This design was run with modified .lib files in place of the original ASAP7 PDK's. Gate delays, capacitances and power were changed (see the excerpt below), so these are not the results of the original ASAP7. The PDK's .lef, .gds and wire RC files are unchanged.

### config.mk
export PLATFORM = asap7
export DESIGN_NAME = conv_window_reader
export DESIGN_NICKNAME = d
export VERILOG_FILES = /design/src/rtl/conv_pkg.sv /design/src/rtl/conv_mac.sv /design/src/rtl/conv_window_reader.sv
export SDC_FILE = /design/constraint.sdc
export NUM_CORES = 1
export LEC_CHECK = 0
export ABC_AREA = 1
export ABC_CLOCK_PERIOD_IN_PS = 920
export BUFFER_PORTS_ARGS = -buffer_cell BUFx2_ASAP7_75t_R
export CORE_MARGIN = 1.2
export CORE_UTILIZATION = 54
export CORNER = TC
export DETAILED_ROUTE_END_ITERATION = 16
export GPL_TIMING_DRIVEN = 0
export PLACE_DENSITY = 0.83
export SLEW_MARGIN = 5
export SYNTH_ARGS = -nofsm -noshare
export SYNTH_HDL_FRONTEND = slang
export SYNTH_HIERARCHICAL = 1
export SYNTH_MINIMUM_KEEP_SIZE = 0
export SYNTH_SLANG_ARGS = --single-unit
export TC_NLDM_LIB_FILES = /design/modified/asap7sc7p5t_AO_RVT_TT_nldm_211120.lib /design/modified/asap7sc7p5t_INVBUF_RVT_TT_nldm_220122.lib /design/modified/asap7sc7p5t_OA_RVT_TT_nldm_211120.lib /design/modified/asap7sc7p5t_SIMPLE_RVT_TT_nldm_211120.lib /design/modified/asap7sc7p5t_SEQ_RVT_TT_nldm_220123.lib
export TNS_END_PERCENT = 50
### constraint.sdc
# times in ps, capacitances in fF
create_clock -name clk -period 920 [get_ports clk]
set_input_delay 46 -clock clk [delete_from_list [all_inputs] [get_ports clk]]
set_output_delay 46 -clock clk [all_outputs]
set_load 10 [all_outputs]
### src/rtl/conv_pkg.sv
// Shared constants, FSM state type and window/tap to pixel index mapping for the
// sequential 4x4 * 3x3 convolution reader.
package conv_pkg;

  localparam int IN_DIM  = 4;
  localparam int K_DIM   = 3;
  localparam int OUT_DIM = 2;
  localparam int N_TAPS  = 9;
  localparam int DATA_W  = 8;
  localparam int ACC_W   = 20;

  typedef enum logic [1:0] {IDLE, MAC, OUT} state_t;

  // pos[1]/pos[0] are the window row/col origin; tr/tc walk the 3x3 taps.
  function automatic logic [3:0] pix_index(input logic [1:0] pos,
                                           input logic [1:0] tr,
                                           input logic [1:0] tc);
    int row;
    int col;
    row = int'(pos[1]) + int'(tr);
    col = int'(pos[0]) + int'(tc);
    return 4'(row * IN_DIM + col);
  endfunction

endpackage

### src/rtl/conv_mac.sv
// Single unsigned multiply-accumulate: combinational product, registered accumulator.
// One add per enabled cycle; clear has priority over enable; no backpressure.
module conv_mac #(
  parameter int DATA_W = 8,
  parameter int ACC_W  = 20
) (
  input  logic              clk,
  input  logic              rst,
  input  logic              clr,
  input  logic              en,
  input  logic [DATA_W-1:0] a,
  input  logic [DATA_W-1:0] b,
  output logic [ACC_W-1:0]  acc
);

  logic [2*DATA_W-1:0] prod;

  assign prod = a * b;

  always_ff @(posedge clk or negedge rst) begin
    if (!rst) begin
      acc <= '0;
    end else if (clr) begin
      acc <= '0;
    end else if (en) begin
      acc <= acc + ACC_W'(prod);
    end
  end

endmodule

### src/rtl/conv_window_reader.sv
// Snapshots the 4x4 input / 3x3 filter bank on start and emits the four 3x3 window sums.
// First result 10 cycles after start, then one per 11 cycles; results held under out_ready=0.
module conv_window_reader #(
  parameter int DATA_W = conv_pkg::DATA_W,
  parameter int ACC_W  = conv_pkg::ACC_W
) (
  input  logic                 clk,
  input  logic                 rst,
  input  logic                 start,
  input  logic [16*DATA_W-1:0] input_flat,
  input  logic [9*DATA_W-1:0]  filter_flat,
  output logic                 out_valid,
  input  logic                 out_ready,
  output logic [ACC_W-1:0]     out_data,
  output logic [1:0]           out_idx,
  output logic                 busy,
  output logic                 done
);

  import conv_pkg::*;

  state_t            state;
  logic [DATA_W-1:0] pix [IN_DIM*IN_DIM];
  logic [DATA_W-1:0] flt [N_TAPS];
  logic [1:0]        pos;
  logic [1:0]        tr;
  logic [1:0]        tc;
  logic [3:0]        tap;
  logic              prime;
  logic              accept;
  logic              mac_clr;
  logic              mac_en;
  logic [DATA_W-1:0] mac_a;
  logic [DATA_W-1:0] mac_b;

  assign accept  = (state == OUT) && out_ready;
  assign mac_clr = ((state == IDLE) && start) || accept;
  assign mac_en  = (state == MAC) && !prime;
  assign mac_a   = pix[pix_index(pos, tr, tc)];
  assign mac_b   = flt[tap];
  assign out_idx = pos;

  conv_mac #(.DATA_W(DATA_W), .ACC_W(ACC_W)) u_mac (
    .clk (clk),
    .rst (rst),
    .clr (mac_clr),
    .en  (mac_en),
    .a   (mac_a),
    .b   (mac_b),
    .acc (out_data)
  );

  always_ff @(posedge clk or negedge rst) begin
    if (!rst) begin
      state     <= IDLE;
      pos       <= '0;
      tr        <= '0;
      tc        <= '0;
      tap       <= '0;
      prime     <= 1'b0;
      out_valid <= 1'b0;
      busy      <= 1'b0;
      done      <= 1'b0;
      for (int i = 0; i < IN_DIM*IN_DIM; i++) pix[i] <= '0;
      for (int k = 0; k < N_TAPS; k++) flt[k] <= '0;
    end else begin
      done <= 1'b0;
      case (state)
        IDLE: begin
          if (start) begin
            for (int i = 0; i < IN_DIM*IN_DIM; i++) pix[i] <= input_flat[i*DATA_W +: DATA_W];
            for (int k = 0; k < N_TAPS; k++) flt[k] <= filter_flat[k*DATA_W +: DATA_W];
            pos   <= '0;
            tr    <= '0;
            tc    <= '0;
            tap   <= '0;
            prime <= 1'b0;
            busy  <= 1'b1;
            state <= MAC;
          end
        end
        MAC: begin
          // After an accept the first MAC cycle is a bubble, giving an 11-cycle window period.
          if (prime) begin
            prime <= 1'b0;
          end else begin
            tap <= tap + 4'd1;
            if (tc == 2'(K_DIM-1)) begin
              tc <= '0;
              tr <= tr + 2'd1;
            end else begin
              tc <= tc + 2'd1;
            end
            if (tap == 4'(N_TAPS-1)) begin
              out_valid <= 1'b1;
              state     <= OUT;
            end
          end
        end
        OUT: begin
          if (out_ready) begin
            out_valid <= 1'b0;
            if (pos == 2'(OUT_DIM*OUT_DIM-1)) begin
              busy  <= 1'b0;
              done  <= 1'b1;
              state <= IDLE;
            end else begin
              pos   <= pos + 2'd1;
              tr    <= '0;
              tc    <= '0;
              tap   <= '0;
              prime <= 1'b1;
              state <= MAC;
            end
          end
        end
        default: state <= IDLE;
      endcase
    end
  end

endmodule
### asap7_excerpts/config.mk
# Some lines of asap7/config.mk
# A value set with ?= is a default, which the design's own settings replace.
export DONT_USE_CELLS          = *x1p*_ASAP7* *xp*_ASAP7*
export DONT_USE_CELLS          += SDF* ICG*
export MIN_ROUTING_LAYER       ?= M2
export MIN_CLK_ROUTING_LAYER   ?= M4
export MAX_ROUTING_LAYER       ?= M7
### asap7_excerpts/tech.lef
# Some lines of asap7/lef/asap7_tech_1x_201209.lef
LAYER M1
  TYPE ROUTING ;
  DIRECTION VERTICAL ;
  PITCH 0.036 ;
  WIDTH 0.018 ;
END M1
LAYER M2
  TYPE ROUTING ;
  DIRECTION HORIZONTAL ;
  WIDTH 0.018 ;
  PITCH 0.045 0.036 ;
END M2
LAYER M3
  TYPE ROUTING ;
  DIRECTION VERTICAL ;
  PITCH 0.036 ;
  WIDTH 0.018 ;
END M3
LAYER M4
  TYPE ROUTING ;
  DIRECTION HORIZONTAL ;
  PITCH 0.048 ;
  WIDTH 0.024 ;
END M4
LAYER M5
  TYPE ROUTING ;
  DIRECTION VERTICAL ;
  PITCH 0.048 ;
  WIDTH 0.024 ;
END M5
LAYER M6
  TYPE ROUTING ;
  DIRECTION HORIZONTAL ;
  PITCH 0.064 ;
  WIDTH 0.032 ;
END M6
LAYER M7
  TYPE ROUTING ;
  DIRECTION VERTICAL ;
  PITCH 0.064 ;
  WIDTH 0.032 ;
  TYPE ROUTING ;
  DIRECTION VERTICAL ;
END M7
# Some lines of asap7/lef/asap7sc7p5t_28_R_1x_220121a.lef
SITE asap7sc7p5t
  CLASS CORE ;
  SIZE 0.054 BY 0.270 ;
END asap7sc7p5t
### asap7_excerpts/setRC.tcl
# Some lines of asap7/setRC.tcl
# kohm/um and fF/um, for estimates until the routed wires are extracted.
set_layer_rc -layer M2 -resistance 4.62311E-02 -capacitance 1.84542E-01
set_layer_rc -layer M3 -resistance 3.63251E-02 -capacitance 1.53955E-01
set_layer_rc -layer M4 -resistance 2.03083E-02 -capacitance 1.89434E-01
set_layer_rc -layer M5 -resistance 1.93005E-02 -capacitance 1.71593E-01
set_layer_rc -layer M6 -resistance 1.18619E-02 -capacitance 1.76146E-01
set_layer_rc -layer M7 -resistance 1.25311E-02 -capacitance 1.47030E-01
set_wire_rc -signal -resistance 3.23151E-02 -capacitance 1.73323E-01
set_wire_rc -clock -resistance 5.13971E-02 -capacitance 1.44549E-01
### asap7_excerpts/modified/cells.lib
/* modified .lib: these are not the original PDK's values */
/* An excerpt, not the whole library; the values are the modified ones that the flow read. It holds,
   for a selection of cell families, the type with the most total area after synthesis of the first
   run. It also covers part of the worst setup path after layout of the first run. Some of that
   path's arcs have their delay table, with only the index points near the path's slews and loads.
   Of an arc's conditions, only those that set its delay on the path are kept. Further tables are
   examples, with their first few index points only. All files have the units and conditions of the
   first. Other cells, attributes and tables are omitted. */
/* /design/modified/asap7sc7p5t_AO_RVT_TT_nldm_211120.lib (modified) */
library (asap7sc7p5t_AO_RVT_TT_nldm_211120) {
  delay_model : table_lookup;
  capacitive_load_unit (1,ff);
  leakage_power_unit : "1pW";
  time_unit : "1ps";
  voltage_unit : "1V";
  nom_voltage : 0.7;
  lu_table_template (delay_template_7x7_x1) {
    variable_1 : input_net_transition;
    variable_2 : total_output_net_capacitance;
  }
  power_lut_template (power_template_7x7_x1) {
    variable_1 : input_transition_time;
    variable_2 : total_output_net_capacitance;
  }
  cell (AOI21x1_ASAP7_75t_R) {
    area : 0.11664;
    leakage_power () {
      value : 234.874;
    }
    pin (Y) {
      direction : output;
      function : "(!A1 * !B) + (!A2 * !B)";
      max_capacitance : 23.04;
      timing () {
        related_pin : "A2";
        timing_sense : negative_unate;
        timing_type : combinational;
        cell_fall (delay_template_7x7_x1) {
          index_1 ("10, 20, 40");
          index_2 ("1.44, 2.88, 5.76");
          values ( \
            "13.2556, 18.1913, 27.9663", \
            "15.9001, 21.064, 30.8691", \
            "19.9675, 25.9809, 36.5751" \
          );
        }
      }
      internal_power () {
        related_pin : "B";
        when : "(!A1 * !A2)";
        rise_power (power_template_7x7_x1) {
          index_1 ("5, 10");
          index_2 ("0.36, 0.72, 1.44");
          values ( \
            "0.205462, 0.208659, 0.21256", \
            "0.200809, 0.204785, 0.208382" \
          );
        }
      }
    }
    pin (A1) {
      direction : input;
      capacitance : 1.29052;
    }
    pin (A2) {
      direction : input;
      capacitance : 1.11742;
    }
    pin (B) {
      direction : input;
      capacitance : 1.31587;
    }
  }
}
/* /design/modified/asap7sc7p5t_INVBUF_RVT_TT_nldm_220122.lib (modified) */
library (asap7sc7p5t_INVBUF_RVT_TT_nldm_211120) {
  lu_table_template (delay_template_7x7_x1) {
    variable_1 : input_net_transition;
    variable_2 : total_output_net_capacitance;
  }
  cell (BUFx2_ASAP7_75t_R) {
    area : 0.0729;
    leakage_power () {
      value : 231.924;
    }
    pin (Y) {
      direction : output;
      function : "A";
      max_capacitance : 92.16;
    }
    pin (A) {
      direction : input;
      capacitance : 0.715934;
    }
  }
  cell (BUFx6f_ASAP7_75t_R) {
    area : 0.1458;
    pin (Y) {
      direction : output;
      function : "A";
      max_capacitance : 184.32;
      timing () {
        related_pin : "A";
        timing_sense : positive_unate;
        timing_type : combinational;
        cell_fall (delay_template_7x7_x1) {
          index_1 ("10, 20, 40");
          index_2 ("5.76, 11.52");
          values ( \
            "16.9458, 20.1481", \
            "19.9571, 23.1597", \
            "25.162, 28.4758" \
          );
        }
      }
    }
    pin (A) {
      direction : input;
      capacitance : 1.61185;
    }
  }
  cell (INVx1_ASAP7_75t_R) {
    area : 0.04374;
    leakage_power () {
      value : 141.71;
    }
    pin (Y) {
      direction : output;
      function : "!A";
      max_capacitance : 46.08;
      timing () {
        related_pin : "A";
        timing_sense : negative_unate;
        timing_type : combinational;
        cell_fall (delay_template_7x7_x1) {
          index_1 ("20, 40, 80");
          index_2 ("1.44, 2.88");
          values ( \
            "13.2406, 18.2177", \
            "17.6444, 24.3374", \
            "23.4807, 32.8646" \
          );
        }
      }
    }
    pin (A) {
      direction : input;
      capacitance : 0.731515;
    }
  }
}
/* /design/modified/asap7sc7p5t_OA_RVT_TT_nldm_211120.lib (modified) */
library (asap7sc7p5t_OA_RVT_TT_nldm_211120) {
  lu_table_template (delay_template_7x7_x1) {
    variable_1 : input_net_transition;
    variable_2 : total_output_net_capacitance;
  }
  cell (OAI21x1_ASAP7_75t_R) {
    area : 0.11664;
    leakage_power () {
      value : 275.967;
    }
    pin (Y) {
      direction : output;
      function : "(!A1 * !A2) + (!B)";
      max_capacitance : 46.08;
      timing () {
        related_pin : "A2";
        timing_sense : negative_unate;
        timing_type : combinational;
        cell_fall (delay_template_7x7_x1) {
          index_1 ("10, 20");
          index_2 ("0.72, 1.44, 2.88");
          values ( \
            "13.1765, 16.2114, 22.1891", \
            "16.0115, 19.4373, 25.7075" \
          );
        }
      }
    }
    pin (A1) {
      direction : input;
      capacitance : 1.0679;
    }
    pin (A2) {
      direction : input;
      capacitance : 0.914397;
    }
    pin (B) {
      direction : input;
      capacitance : 1.20066;
    }
  }
}
/* /design/modified/asap7sc7p5t_SIMPLE_RVT_TT_nldm_211120.lib (modified) */
library (asap7sc7p5t_SIMPLE_RVT_TT_nldm_211120) {
  lu_table_template (delay_template_7x7_x1) {
    variable_1 : input_net_transition;
    variable_2 : total_output_net_capacitance;
  }
  power_lut_template (power_template_7x7_x1) {
    variable_1 : input_transition_time;
    variable_2 : total_output_net_capacitance;
  }
  cell (AND2x2_ASAP7_75t_R) {
    area : 0.08748;
    leakage_power () {
      value : 265.121;
    }
    pin (Y) {
      direction : output;
      function : "(A * B)";
      max_capacitance : 92.16;
      timing () {
        related_pin : "B";
        timing_sense : positive_unate;
        timing_type : combinational;
        cell_fall (delay_template_7x7_x1) {
          index_1 ("40, 80");
          index_2 ("1.44, 2.88");
          values ( \
            "43.7823, 48.3244", \
            "56.7029, 61.5418" \
          );
        }
      }
    }
    pin (A) {
      direction : input;
      capacitance : 0.536492;
    }
    pin (B) {
      direction : input;
      capacitance : 0.584217;
    }
  }
  cell (FAx1_ASAP7_75t_R) {
    area : 0.20412;
    leakage_power () {
      value : 354.356;
    }
    pin (CON) {
      direction : output;
      function : "(!A * !B) + (!A * !CI) + (!B * !CI)";
      max_capacitance : 46.08;
      timing () {
        related_pin : "CI";
        timing_sense : negative_unate;
        timing_type : combinational;
        when : "(A * !B)";
        cell_fall (delay_template_7x7_x1) {
          index_1 ("10, 20, 40");
          index_2 ("0.72, 1.44, 2.88");
          values ( \
            "15.1498, 19.2651, 27.3255", \
            "18.1299, 22.2711, 30.4225", \
            "23.4639, 28.4917, 36.6372" \
          );
        }
      }
    }
    pin (SN) {
      direction : output;
      function : "(A * B * !CI) + (A * !B * CI) + (!A * B * CI) + (!A * !B * !CI)";
      max_capacitance : 46.08;
    }
    pin (A) {
      direction : input;
      capacitance : 1.75388;
    }
    pin (B) {
      direction : input;
      capacitance : 1.91684;
    }
    pin (CI) {
      direction : input;
      capacitance : 1.43468;
    }
  }
  cell (NAND2x1_ASAP7_75t_R) {
    area : 0.08748;
    leakage_power () {
      value : 156.925;
    }
    pin (Y) {
      direction : output;
      function : "(!A) + (!B)";
      max_capacitance : 46.08;
    }
    pin (A) {
      direction : input;
      capacitance : 1.38626;
    }
    pin (B) {
      direction : input;
      capacitance : 1.38646;
    }
  }
  cell (NAND2x2_ASAP7_75t_R) {
    area : 0.1458;
    pin (Y) {
      direction : output;
      function : "(!A) + (!B)";
      max_capacitance : 92.16;
      timing () {
        related_pin : "A";
        timing_sense : negative_unate;
        timing_type : combinational;
        cell_rise (delay_template_7x7_x1) {
          index_1 ("10, 20");
          index_2 ("1.44, 2.88");
          values ( \
            "14.0418, 17.5456", \
            "18.3059, 21.8673" \
          );
        }
      }
    }
    pin (A) {
      direction : input;
      capacitance : 2.69087;
    }
    pin (B) {
      direction : input;
      capacitance : 2.85533;
    }
  }
  cell (NOR2x1_ASAP7_75t_R) {
    area : 0.08748;
    leakage_power () {
      value : 111.605;
    }
    pin (Y) {
      direction : output;
      function : "(!A * !B)";
      max_capacitance : 46.08;
      internal_power () {
        related_pin : "B";
        rise_power (power_template_7x7_x1) {
          index_1 ("5, 10");
          index_2 ("0.72, 1.44, 2.88");
          values ( \
            "0.294224, 0.299991, 0.304134", \
            "0.284896, 0.293769, 0.29623" \
          );
        }
      }
    }
    pin (A) {
      direction : input;
      capacitance : 1.14155;
    }
    pin (B) {
      direction : input;
      capacitance : 1.15959;
    }
  }
  cell (NOR2x2_ASAP7_75t_R) {
    area : 0.1458;
    pin (Y) {
      direction : output;
      function : "(!A * !B)";
      max_capacitance : 92.16;
      timing () {
        related_pin : "A";
        timing_sense : negative_unate;
        timing_type : combinational;
        cell_rise (delay_template_7x7_x1) {
          index_1 ("10, 20");
          index_2 ("1.44, 2.88");
          values ( \
            "12.2437, 15.5021", \
            "14.9064, 18.5459" \
          );
        }
      }
    }
    pin (A) {
      direction : input;
      capacitance : 2.2011;
    }
    pin (B) {
      direction : input;
      capacitance : 2.33795;
    }
  }
  cell (OR3x1_ASAP7_75t_R) {
    area : 0.08748;
    leakage_power () {
      value : 167.937;
    }
    pin (Y) {
      direction : output;
      function : "(A) + (B) + (C)";
      max_capacitance : 46.08;
      timing () {
        related_pin : "A";
        timing_sense : positive_unate;
        timing_type : combinational;
        cell_rise (delay_template_7x7_x1) {
          index_1 ("5, 10, 20");
          index_2 ("0.72, 1.44, 2.88");
          values ( \
            "17.5622, 21.6018, 29.2785", \
            "19.7741, 23.8061, 31.4949", \
            "23.5691, 27.6108, 35.3082" \
          );
        }
      }
    }
    pin (A) {
      direction : input;
      capacitance : 0.763047;
    }
    pin (B) {
      direction : input;
      capacitance : 0.71345;
    }
    pin (C) {
      direction : input;
      capacitance : 0.713819;
    }
  }
  cell (TIEHIx1_ASAP7_75t_R) {
    area : 0.04374;
    leakage_power () {
      value : 1.49938;
    }
    pin (H) {
      direction : output;
      function : "1";
    }
  }
  cell (XOR2x2_ASAP7_75t_R) {
    area : 0.16038;
    leakage_power () {
      value : 636.525;
    }
    pin (Y) {
      direction : output;
      function : "(A * !B) + (!A * B)";
      max_capacitance : 92.16;
      timing () {
        related_pin : "A";
        timing_sense : positive_unate;
        timing_type : combinational;
        when : "!B";
        cell_rise (delay_template_7x7_x1) {
          index_1 ("5, 10, 20");
          index_2 ("1.44, 2.88");
          values ( \
            "29.1166, 34.0547", \
            "30.6414, 35.5761", \
            "33.4686, 38.3803" \
          );
        }
      }
    }
    pin (A) {
      direction : input;
      capacitance : 0.985296;
    }
    pin (B) {
      direction : input;
      capacitance : 1.04007;
    }
  }
}
/* /design/modified/asap7sc7p5t_SEQ_RVT_TT_nldm_220123.lib (modified) */
library (asap7sc7p5t_SEQ_RVT_TT_nldm_220123) {
  lu_table_template (delay_template_7x7) {
    variable_1 : input_net_transition;
    variable_2 : total_output_net_capacitance;
  }
  power_lut_template (passive_power_template_7x1) {
    variable_1 : input_transition_time;
  }
  cell (DFFASRHQNx1_ASAP7_75t_R) {
    area : 0.37908;
    leakage_power () {
      value : 822.382;
    }
    pin (QN) {
      direction : output;
      function : "IQN";
      max_capacitance : 46.08;
      timing () {
        related_pin : "CLK";
        timing_sense : non_unate;
        timing_type : rising_edge;
        cell_fall (delay_template_7x7) {
          index_1 ("10, 20");
          index_2 ("1.44, 2.88, 5.76");
          values ( \
            "62.2522, 71.7032, 85.6695", \
            "65.7456, 75.1984, 89.1672" \
          );
        }
      }
    }
    pin (CLK) {
      direction : input;
      capacitance : 0.629543;
      internal_power () {
        when : "(!D * !RESETN * !SETN * !QN)";
        rise_power (passive_power_template_7x1) {
          index_1 ("5, 10, 20");
          values ( \
            "0.19759, 0.19544, 0.191829" \
          );
        }
      }
    }
    pin (D) {
      direction : input;
      capacitance : 0.763883;
    }
    pin (RESETN) {
      direction : input;
      capacitance : 1.00611;
    }
    pin (SETN) {
      direction : input;
      capacitance : 1.46805;
    }
    ff (IQN,IQNN) {
      clear : "!SETN";
      clocked_on : "CLK";
      next_state : "!D";
      preset : "!RESETN";
    }
  }
}
Results with the modified .lib:
# == The excerpt's cells in the synthesized netlist of the first run ==
# synth_cells_by_type
cell,count,total_area_um2
DFFASRHQNx1,236,89.463
NOR2x1,286,25.019
AOI21x1,211,24.611
OAI21x1,93,10.848
FAx1,48,9.798
BUFx2,97,7.071
INVx1,150,6.561
NAND2x1,66,5.774
XOR2x2,36,5.774
AND2x2,27,2.362
OR3x1,10,0.875
NAND2x2,4,0.583
BUFx6f,3,0.437
NOR2x2,3,0.437
TIEHIx1,2,0.087
other types (22),350,33.898
total,1622,223.599

# == Slew, load and delay along the final worst setup path of the first run ==
# With extracted wires. A load is pins plus wire; the timer also models wire resistance, so a delay can differ from the table's value at that load.
# layout_path_start
path_kind,register to register
launch_clk_at_ps,93.6
# layout_arcs
cell,pins,edges,input_wire_delay_ps,in_slew_ps,fanout,load_cap_fF,cell_delay_ps,t_out_ps
DFFASRHQNx1,CLK->QN,rise->fall,0.0,17.1,1,1.67,66.2,159.8
BUFx6f,A->Y,fall->fall,0.1,30.8,5,9.08,23.9,183.8
NAND2x2,B->Y,fall->rise,1.6,15.3,10,14.07,41.5,226.9
BUFx3,A->Y,rise->rise,5.9,87.2,10,14.75,43.8,276.6
AOI21x1,A1->Y,rise->fall,2.5,44.0,1,1.46,23.8,302.9
OAI21x1,A1->Y,fall->rise,0.2,26.4,1,2.46,34.5,337.6
AOI21x1,A1->Y,rise->fall,0.5,45.3,1,1.30,23.1,361.2
OAI21x1,A1->Y,fall->rise,0.1,25.4,1,2.00,31.3,392.7
NAND2x1,B->Y,rise->fall,0.3,39.7,1,1.59,20.4,413.4
BUFx3,A->Y,fall->fall,0.3,24.1,2,4.61,23.3,437.0
NAND2x2,A->Y,fall->rise,0.6,14.0,1,1.62,16.1,453.8
FAx1,CI->CON,rise->fall,0.2,30.6,1,1.61,26.5,480.5
[7 not listed],--,--,--,--,--,--,--,--
FAx1,CI->CON,fall->rise,0.1,19.3,1,0.90,23.4,753.2
INVx1,A->Y,rise->fall,0.1,35.8,2,2.24,20.1,773.4
FAx1,CI->CON,fall->rise,0.2,23.6,2,1.95,32.8,806.4
MAJx2,A->Y,rise->rise,0.2,52.6,1,1.00,32.4,839.0
OAI21x1,A2->Y,rise->fall,0.1,11.4,2,2.07,19.2,858.3
AO21x2,A2->Y,fall->fall,0.3,29.2,2,3.11,41.0,899.6
NAND2x1,B->Y,fall->rise,0.5,20.7,1,1.24,18.7,918.8
AOI21x1,A2->Y,rise->fall,0.1,26.1,2,3.43,24.2,943.1
NAND3x1,A->Y,fall->rise,0.7,35.3,1,1.34,25.7,969.6
AOI21x1,A2->Y,rise->fall,0.2,33.1,2,1.67,19.4,989.2
AND2x2,B->Y,fall->fall,0.1,40.6,1,2.29,46.5,1035.9
NOR2x2,A->Y,fall->rise,0.2,19.3,1,0.92,13.4,1049.4
# layout_capture
arrival_time_ps,1049.5
required_time_ps,993.8
path_slack_ps,-55.7

Results with the modified .lib:
==> out/qor.csv, run 1 <==
metric,value,unit
run_status,finished with violations,
violations,setup timing,
m4RoutedLength,1.13,mm
postLayoutSetupSlackWorst,-55.7,ps
worst_hold_path.num_cells,4,
fp.dieH,22.7,um
unrepaired_setup_endpoints_after_global_routing,yes,
critical_path_arrival,1050,ps
grt_pass1_wl,9.85,mm
drt-initial-drc-count,466,
critical_path.reg2reg.endpoint,u_mac/acc[19],
antennaDiodeCount,0,
final.fill_count,1569,
total_routed_length,6.98,mm
crit_required,994,ps
clockRootBuffer,BUFx4_ASAP7_75t_R,
area_delta_synth_final,40.1,%
cts_made_buffers,27,
synth_area,224,um^2
wire_per_inst,2.38,um
min_path_type,input port to flop,
fp-row-count,74,
global_route.overflow_total,0,
synth_area_leaders,"DFFASRHQNx1_ASAP7_75t_R, NOR2x1_ASAP7_75t_R, AOI21x1_ASAP7_75t_R",
drc_errors,0,
floorplan.die_area,517,um^2
finish.utilization,77.2,%
die_w,22.7,um
grt_max_degree,85,
fin_crit_sh,106,%
floorplan.io_pins,229,
cp-end-kind,flop,
worst-slew-pin-transition,282,ps
reg2reg_depth,29,
period_minus_slack,976,ps
postSynthCellCount,1622,
synth_top_cell_by_area,DFFASRHQNx1_ASAP7_75t_R,
critPathMaxFanout,10,
cts.reportedPaths.clkPinSlew,17,ps
synth.yosys.seq_area_share,40.0,%
setup.worst_path.start_class,flop,
place.gp.congestion,0.618,
grt_use_total,14.9,%
cts_tree,built,
ys_ff_latch,236,
cts.path.max_buffers,3,
postRouteAntennaNets,0,
hpwlAfterDp,4.30,mm
drt_first_pass_iters,4,
tritoncts_num_sinks,236,
cts_max_level,1,
detailed_place.area,256,um^2
fmaxAchievable,1020,MHz
worstHoldStart,input_flat[62],
critical-path-top-cell-by-count,FAx1_ASAP7_75t_R,
design.final.nets,3013,
dr_total_vias,20700,
post_route_cells_drive_above_1_share,41.9,%
m2_length,1.98,mm
m3_length,3.59,mm
clock-skew-final,10.3,ps
post_synth.cell_area_avg,0.138,um^2
clk_latency,98,ps
worst-r2r-setup-slack,-56,ps
yosysUniqueCellTypes,37,
cpMaxStageDelayCell,DFFASRHQNx1_ASAP7_75t_R,
worstHoldEndpoint,pix[70],
setup_viol,9,
critPathKind,flop to flop,
finished_layout_cell_area,313,um^2
synthDominantCellAreaShare,40.0,%
slew-limit-headroom,11.8,%
report.final.hold_viol_count,0,
r2r-start,out_idx[0],
synth_warnings,33,
via_count_of_the_first_global_routing_pass,18600,
count_of_buffers_inserted_at_the_top_level_ports,228,
drt-vias-per-instance,7.06,
report.final.slew_viol_count,0,
start_util,55.1,%
max_cap_violation_count,0,
fp.coreArea,406,um^2
slowest_delay,66,ps
placement.setup.worst_slack,-178,ps
critPathLaunch,out_idx[0],
worst max-delay path: cells and delay by family (launching register included):
kind	cells	cell delay (ps)
fa+ha+maj	6	223
compound gates	8	217
simple gates	7	182
buf+inv	6	149
xor+xnor	2	103
flops	1	66
synthesized netlist by cell type:
master                   instances
AND2x2_ASAP7_75t_R              27
AND3x1_ASAP7_75t_R               7
AND3x2_ASAP7_75t_R               1
AND4x1_ASAP7_75t_R               2
AO21x1_ASAP7_75t_R             258
AO22x1_ASAP7_75t_R               5
AO32x1_ASAP7_75t_R               3
AOI21x1_ASAP7_75t_R            211
AOI22x1_ASAP7_75t_R             16
BUFx12f_ASAP7_75t_R              1
BUFx2_ASAP7_75t_R               97
BUFx4f_ASAP7_75t_R               2
BUFx6f_ASAP7_75t_R               3
DFFASRHQNx1_ASAP7_75t_R        236
FAx1_ASAP7_75t_R                48
INVx1_ASAP7_75t_R              150
INVx2_ASAP7_75t_R                9
INVx3_ASAP7_75t_R                3
INVx4_ASAP7_75t_R                2
MAJx2_ASAP7_75t_R                5
NAND2x1_ASAP7_75t_R             66
NAND2x2_ASAP7_75t_R              4
NAND3x1_ASAP7_75t_R              2
NOR2x1_ASAP7_75t_R             286
NOR2x2_ASAP7_75t_R               3
NOR3x1_ASAP7_75t_R               5
NOR3x2_ASAP7_75t_R               1
OA211x2_ASAP7_75t_R              1
OA21x2_ASAP7_75t_R              13
OA22x2_ASAP7_75t_R               3
OAI21x1_ASAP7_75t_R             93
OR2x2_ASAP7_75t_R                1
OR3x1_ASAP7_75t_R               10
TIEHIx1_ASAP7_75t_R              2
XNOR2x2_ASAP7_75t_R              9
XOR2x1_ASAP7_75t_R               1
XOR2x2_ASAP7_75t_R              36
registers in the layout (all words and copies together), names as in the netlist:
| name | flops |
|---|---|
| busy | 1 |
| done | 1 |
| flt | 72 |
| out_idx | 2 |
| out_valid | 1 |
| pix | 128 |
| prime | 1 |
| state | 2 |
| tap | 4 |
| tc | 2 |
| tr | 2 |
| u_mac/acc | 20 |
cell families after synthesis:
family | Yosys count | synth area share [%]
AO/OA/AOI/OAI | 603 | 28.3
AND/OR/NAND/NOR | 415 | 16.8
buffers and inverters | 267 | 6.92
XOR/XNOR | 46 | 3.31
other | 2 | 0.0391
flip-flops | 236 | 40.0
adder cells (fa/ha/maj) | 53 | 4.68
through the flow:
stage / hold WS (ps) / cells / setup TNS [ps]
finish: 3.29 / 2928 / -306
global route: -0.601 / 2928 / -566
CTS: -27.8 / 2794 / -202
detailed placement: 52.4 / 2235 / -1337
global placement: 66.1 / 2232 / -1116
floorplan: 24.0 / 1856 / -332
metal layers:
metal	GRT usage, %	share of wire, %	vias to the layer above
M2	33.2	28	10900
M3	31.6	51	2250
M7	0	0	-
M6	0	0.014	0
M4	5.02	16	273
M1	-	-	7227
M5	2.86	3.9	4
worst max-delay path by stage:
stage          cells past startpoint       endpoint
6_report                          29  u_mac/acc[19]
5_1_grt                           29  u_mac/acc[19]
4_1_cts                           31  u_mac/acc[19]
3_5_place_dp                      28  u_mac/acc[19]
3_3_place_gp                      28  u_mac/acc[19]
2_1_floorplan                     31  u_mac/acc[19]
layout by cell type (no fill, tap or decap), drive strengths merged, types with 37 or more instances in the layout:
cell / synthesis / final
AO21: 258 / 258
AOI21: 211 / 211
BUF: 103 / 1018
DFFASRHQN: 236 / 236
FA: 48 / 48
INV: 164 / 172
NAND2: 70 / 70
NOR2: 289 / 289
OAI21: 93 / 93
TIEHI: 2 / 236
XOR2: 37 / 37
final cells by class:
| cell class | instances | area [um^2] | share of cell area [%] |
|---|---|---|---|
| Buffer | 103 | 9.01 | 2.88 |
| Inverter | 164 | 7.67 | 2.45 |
| Tie cell | 236 | 10.3 | 3.29 |
| Clock inverter | 9 | 0.904 | 0.288 |
| Sequential cell | 236 | 89.5 | 28.5 |
| Multi-Input combinational cell | 1117 | 119 | 38.0 |
| Clock buffer | 39 | 6.46 | 2.06 |
| Timing Repair Buffer | 876 | 66.1 | 21.1 |
| Tap cell | 148 | 4.32 | 1.38 |
repair_timing:
item                                   in CTS  in global routing
hold buffers                              466                124
resized for setup                          69                  4
gates cloned                                1                  0
setup endpoints to repair                  14                 10
setup buffers                              44                 10
pin swaps                                  35                 14
endpoints found under the hold margin     289                 68
Power of run 1 is left out: the tool's default activity adds up to more than one toggle a clock period on the data nets, which glitch-free logic cannot reach.
==> run 2: changes to the inputs <==
- CELL_PAD_IN_SITES_DETAIL_PLACEMENT: not set -> 0
- CELL_PAD_IN_SITES_GLOBAL_PLACEMENT: not set -> 1
- CORE_UTILIZATION: 54 -> 43
- PLACE_DENSITY: 0.83 -> 0.82
Results with the modified .lib:
==> out/qor.csv, run 2 (synthesis results as in run 1) <==
metric,value,unit,change
run_status,finished with violations,,unchanged
violations,setup timing,,unchanged
fmaxAchievable,1020,MHz,about the same
cts.path.max_buffers,3,,unchanged
clk_latency,83,ps,was 98 ps
critPathMaxFanout,10,,unchanged
cp-end-kind,flop,,unchanged
biggest_register,pix,,unchanged
critical_path.reg2reg.endpoint,u_mac/acc[19],,unchanged
fp-row-count,83,,was 74
fp.coreArea,509,um^2,was 406 um^2
final.fill_count,2686,,was 1569
unrepaired_setup_endpoints_after_global_routing,yes,,unchanged
postRouteAntennaNets,0,,unchanged
grt_max_degree,82,,was 85
total_routed_length,5.94,mm,was 6.98 mm
die_w,25.2,um,was 22.7 um
setup_viol,7,,was 9
slew-limit-headroom,34.1,%,was 11.8%
worst-slew-pin-transition,211,ps,was 282 ps
report.final.hold_viol_count,0,,unchanged
timing.critical_path.buf_inv,7,,was 6
clock-skew-final,11.4,ps,was 10.3 ps
design.final.nets,2753,,was 3013
dr_total_vias,18000,,was 20700
cpMaxStageDelayCell,DFFASRHQNx1_ASAP7_75t_R,,unchanged
slowest_delay,66,ps,about the same
drt_first_pass_iters,5,,was 4
report.final.slew_viol_count,0,,unchanged
global_route.overflow_total,0,,unchanged
drc_errors,0,,unchanged
grt_pass1_wl,9.13,mm,was 9.85 mm
critical_path_arrival,1035,ps,was 1050 ps
hpwlAfterDp,4.47,mm,was 4.30 mm
floorplan.die_area,635,um^2,was 517 um^2
postLayoutSetupSlackWorst,-57.9,ps,was -55.7 ps
grt_use_total,11.1,%,was 14.9%
antennaDiodeCount,0,,unchanged
period_minus_slack,978,ps,was 976 ps
highest_count_cells_in_the_layout_ignoring_fill_and_taps,"BUFx2_ASAP7_75t_R, NOR2x1_ASAP7_75t_R, AO21x1_ASAP7_75t_R",,unchanged
clockRootBuffer,BUFx8_ASAP7_75t_R,,was BUFx4_ASAP7_75t_R
min_path_type,input port to asynchronous set/reset pin,,was input port to flop
critical-path-top-cell-by-count,FAx1_ASAP7_75t_R,,unchanged
largest_register_ffs,128,,unchanged
post_route_cells_drive_above_1_share,36.0,%,was 41.9%
critPathLaunch,out_idx[0],,unchanged
reg2reg_depth,30,,was 29
start_util,43.9,%,was 55.1%
r2r-start,out_idx[0],,unchanged
via_count_of_the_first_global_routing_pass,16900,,was 18600
drt-vias-per-instance,6.72,,was 7.06
worst-r2r-setup-slack,-58,ps,was -56 ps
cts.reportedPaths.clkPinSlew,21,ps,was 17 ps
tritoncts_num_sinks,236,,unchanged
placement.setup.worst_slack,-178,ps,about the same
cts_made_buffers,14,,was 27
count_of_buffers_inserted_at_the_top_level_ports,228,,unchanged
layout_commonest_cell,BUFx2_ASAP7_75t_R,,unchanged
setup.worst_path.start_class,flop,,unchanged
fp.dieH,25.2,um,was 22.7 um
cts_max_level,1,,unchanged
crit_required,977,ps,was 994 ps
fin_crit_sh,106,%,about the same
drt-initial-drc-count,349,,was 466
biggestRegsByFlops,"pix (128), flt (72), u_mac/acc (20)",,unchanged
critical-path-top-delay-family,simple AND/OR/NAND/NOR gates,,was adder cells
wire_per_inst,2.22,um,was 2.38 um
critPathKind,flop to flop,,unchanged
cts_tree,built,,unchanged
max_cap_violation_count,0,,unchanged
floorplan.io_pins,229,,unchanged
area_delta_synth_final,31.9,%,was 40.1%
place.gp.congestion,0.568,,was 0.618
[run 2: per-layer routing]
metal	wire length [um]	track usage, %
M7	0	0
M2	2250	26.9
M6	0	0
M4	619	3.03
M3	2900	22.5
M5	171	1.99
[run 2: what timing repair did]
| item | 4_1_cts | 5_1_grt |
|---|---|---|
| pin swaps | 53 | 24 |
| setup buffers | 67 | 10 |
| setup endpoints to repair | 14 | 10 |
| hold buffers | 299 | 23 |
| endpoints found under the hold margin | 274 | 23 |
[run 2: worst max-delay path by stage]
stage	to	depth (start not counted)
2_1_floorplan	u_mac/acc[19]	31
3_3_place_gp	u_mac/acc[19]	28
3_5_place_dp	u_mac/acc[19]	28
4_1_cts	u_mac/acc[19]	31
5_1_grt	u_mac/acc[19]	31
6_report	u_mac/acc[19]	30
[run 2: area by class of cell]
cell class / count / area, um^2 / share of cell area, %
Tie cell: 236 / 10.3 / 3.50
Inverter: 164 / 7.79 / 2.64
Sequential cell: 236 / 89.5 / 30.3
Multi-Input combinational cell: 1117 / 119 / 40.5
Timing Repair Buffer: 629 / 48.4 / 16.4
Tap cell: 166 / 4.84 / 1.64
Clock inverter: 10 / 1.71 / 0.578
Clock buffer: 14 / 4.05 / 1.37
Buffer: 103 / 9.03 / 3.06
[run 2: tightest hold or removal path, stage by stage]
cell               delay, ps
BUFx2_ASAP7_75t_R         11
BUFx2_ASAP7_75t_R         13
BUFx2_ASAP7_75t_R         14
BUFx8_ASAP7_75t_R         23
[run 2: stage by stage]
stage               cell area (um^2)  cells  util [%]  TNS [ps]  hold slack (ps)
floorplan                        234   1856         -      -332             24.0
global placement                 255   2250      50.1     -1256             66.4
CTS                              292   2642      57.4      -201           0.0693
detailed placement               256   2252      50.3     -1368             61.6
finish                           295   2675      57.9      -210            0.868
global route                     295   2675      57.9      -514           0.0624
Power of run 2 is left out for the same reason.
==> run 3: changes to the inputs <==
--- a/config.mk
+++ b/config.mk
@@ -17,2 +17,3 @@
 export GPL_TIMING_DRIVEN = 0
+export HOLD_SLACK_MARGIN = 8.0
 export PLACE_DENSITY = 0.82
==> constraint.sdc (replaced) <==
# times in ps, capacitances in fF
create_clock -name clk -period 920 [get_ports clk]
set_input_delay 138 -clock clk [delete_from_list [all_inputs] [get_ports clk]]
set_output_delay 138 -clock clk [all_outputs]
set_load 10 [all_outputs]
Results with the modified .lib:
==> out/qor.csv, run 3 (synthesis results as in run 1) <==
metric,value,unit,change
worst-r2r-setup-slack,-59,ps,was -58 ps
cpMaxStageDelayCell,DFFASRHQNx1_ASAP7_75t_R,,unchanged
cts_made_buffers,14,,unchanged
worst-slew-pin-transition,220,ps,was 211 ps
critical_path.reg2reg.endpoint,u_mac/acc[19],,unchanged
max_cap_violation_count,0,,unchanged
report.final.slew_viol_count,0,,unchanged
fp.dieH,25.2,um,unchanged
r2r-start,out_idx[0],,unchanged
setup.worst_path.start_class,flop,,unchanged
cts_max_level,1,,unchanged
drt-vias-per-instance,7.03,,was 6.72
place.gp.congestion,0.568,,unchanged
start_util,43.9,%,unchanged
cts.reportedPaths.clkPinSlew,21,ps,about the same
dr_total_vias,16500,,was 18000
postRouteAntennaNets,0,,unchanged
drt-initial-drc-count,308,,was 349
slew-limit-headroom,31.2,%,was 34.1%
critical_path_arrival,1037,ps,was 1035 ps
period_minus_slack,979,ps,was 978 ps
setup_tns,-211,ps,was -210 ps
postLayoutSetupSlackWorst,-58.9,ps,was -57.9 ps
violations,setup timing,,unchanged
placement.setup.worst_slack,-178,ps,unchanged
critPathMaxFanout,10,,unchanged
drc_errors,0,,unchanged
global_route.overflow_total,0,,unchanged
grt_max_degree,82,,unchanged
cts.path.max_buffers,3,,unchanged
die_w,25.2,um,unchanged
biggest_register,pix,,unchanged
m2_length,2.21,mm,was 2.25 mm
cts_tree,built,,unchanged
largest_register_ffs,128,,unchanged
cp-end-kind,flop,,unchanged
drt_first_pass_iters,5,,unchanged
wire_per_inst,2.41,um,was 2.22 um
run_status,finished with violations,,unchanged
hpwlAfterDp,4.47,mm,unchanged
unrepaired_setup_endpoints_after_global_routing,yes,,unchanged
via_count_of_the_first_global_routing_pass,15500,,was 16900
report.final.hold_viol_count,0,,unchanged
floorplan.io_pins,229,,unchanged
tritoncts_num_sinks,236,,unchanged
m4RoutedLength,611,um,was 619 um
count_of_buffers_inserted_at_the_top_level_ports,228,,unchanged
clockRootBuffer,BUFx8_ASAP7_75t_R,,unchanged
crit_required,978,ps,was 977 ps
min_path_type,input port to asynchronous set/reset pin,,unchanged
critical-path-top-cell-by-count,FAx1_ASAP7_75t_R,,unchanged
clk_latency,83,ps,about the same
biggestRegsByFlops,"pix (128), flt (72), u_mac/acc (20)",,unchanged
fp.coreArea,509,um^2,unchanged
design.final.nets,2431,,was 2753
fin_crit_sh,106,%,about the same
clock-skew-final,11.7,ps,was 11.4 ps
fmaxAchievable,1020,MHz,about the same
grt_pass1_wl,8.66,mm,was 9.13 mm
area_delta_synth_final,21.3,%,was 31.9%
setup_viol,7,,unchanged
reg2reg_depth,30,,unchanged
total_routed_length,5.67,mm,was 5.94 mm
highest_count_cells_in_the_layout_ignoring_fill_and_taps,"BUFx2_ASAP7_75t_R, NOR2x1_ASAP7_75t_R, AO21x1_ASAP7_75t_R",,unchanged
antennaDiodeCount,0,,unchanged
floorplan.die_area,635,um^2,unchanged
critPathKind,flop to flop,,unchanged
fp-row-count,83,,unchanged
slowest_delay,66,ps,about the same
post_route_cells_drive_above_1_share,26.5,%,was 36.0%
m3_length,2.67,mm,was 2.90 mm
grt_use_total,10.7,%,was 11.1%
layout_commonest_cell,BUFx2_ASAP7_75t_R,,unchanged
-- run 3: changes by cell type in the layout (fill, tap and decap cells not counted) --
| cell | change |
|---|---|
| BUFx8_ASAP7_75t_R | -1 |
| BUFx2_ASAP7_75t_R | -321 |
| BUFx3_ASAP7_75t_R | +1 |
| BUFx4f_ASAP7_75t_R | -1 |
-- run 3: cell type report --
cell class                      count  area (um^2)
Buffer                            103         9.00
Clock buffer                       14         4.05
Timing Repair Buffer              307         24.8
Clock inverter                     10         1.71
Multi-Input combinational cell   1117          119
Tie cell                          236         10.3
Tap cell                          166         4.84
Fill cell                        2771          238
Inverter                          164         7.79
Sequential cell                   236         89.5
-- run 3: per-stage QoR --
step	instances	cell area [um^2]	util [%]	hold slack [ps]
final	2353	271	53.3	50.0
after global routing	2353	271	53.3	51.1
after CTS	2343	270	53.1	64.2
after detailed placement	2252	256	50.3	66.3
after global placement	2250	255	50.1	66.4
after floorplan	1856	234	-	63.7
-- run 3: per-layer routing --
| metal | global-route usage [%] | up-vias | part of all wire [%] |
|---|---|---|---|
| M5 | 2.06 | 0 | 3.2 |
| M3 | 20.8 | 998 | 47 |
| M6 | 0 | 0 | 0 |
| M4 | 3.35 | 161 | 11 |
| M2 | 26.0 | 9319 | 39 |
| M7 | 0 | - | 0 |
| M1 | - | 6052 | - |
-- run 3: worst max path at each step --
stage          slack [ps]            end       start
2_1_floorplan         -78  u_mac/acc[19]       tc[0]
3_3_place_gp         -170  u_mac/acc[19]       tc[1]
3_5_place_dp         -178  u_mac/acc[19]       tc[1]
4_1_cts               -59  u_mac/acc[19]  out_idx[0]
5_1_grt               -89  u_mac/acc[19]  out_idx[0]
6_report              -59  u_mac/acc[19]  out_idx[0]
-- run 3: timing repair --
action | 4_1_cts | 5_1_grt
gates resized for setup | 83 | 4
pin swaps | 53 | 24
hold endpoints to repair | 0 | 0
endpoints found under the setup margin | 14 | 10
hold buffers | 0 | 0
setup buffers | 67 | 10
gates cloned | 0 | 0
-- run 3: critical path, delay by kind of cell (launching register included) --
kind,cells,cell delay [ps]
AOI/OAI and AO/OA,6,154
adders and majority gates,5,175
and+or+nand+nor,9,235
DFF,1,66
xor gates and xnor gates,3,164
buffers and inverters,7,149
Power of run 3 is left out for the same reason.
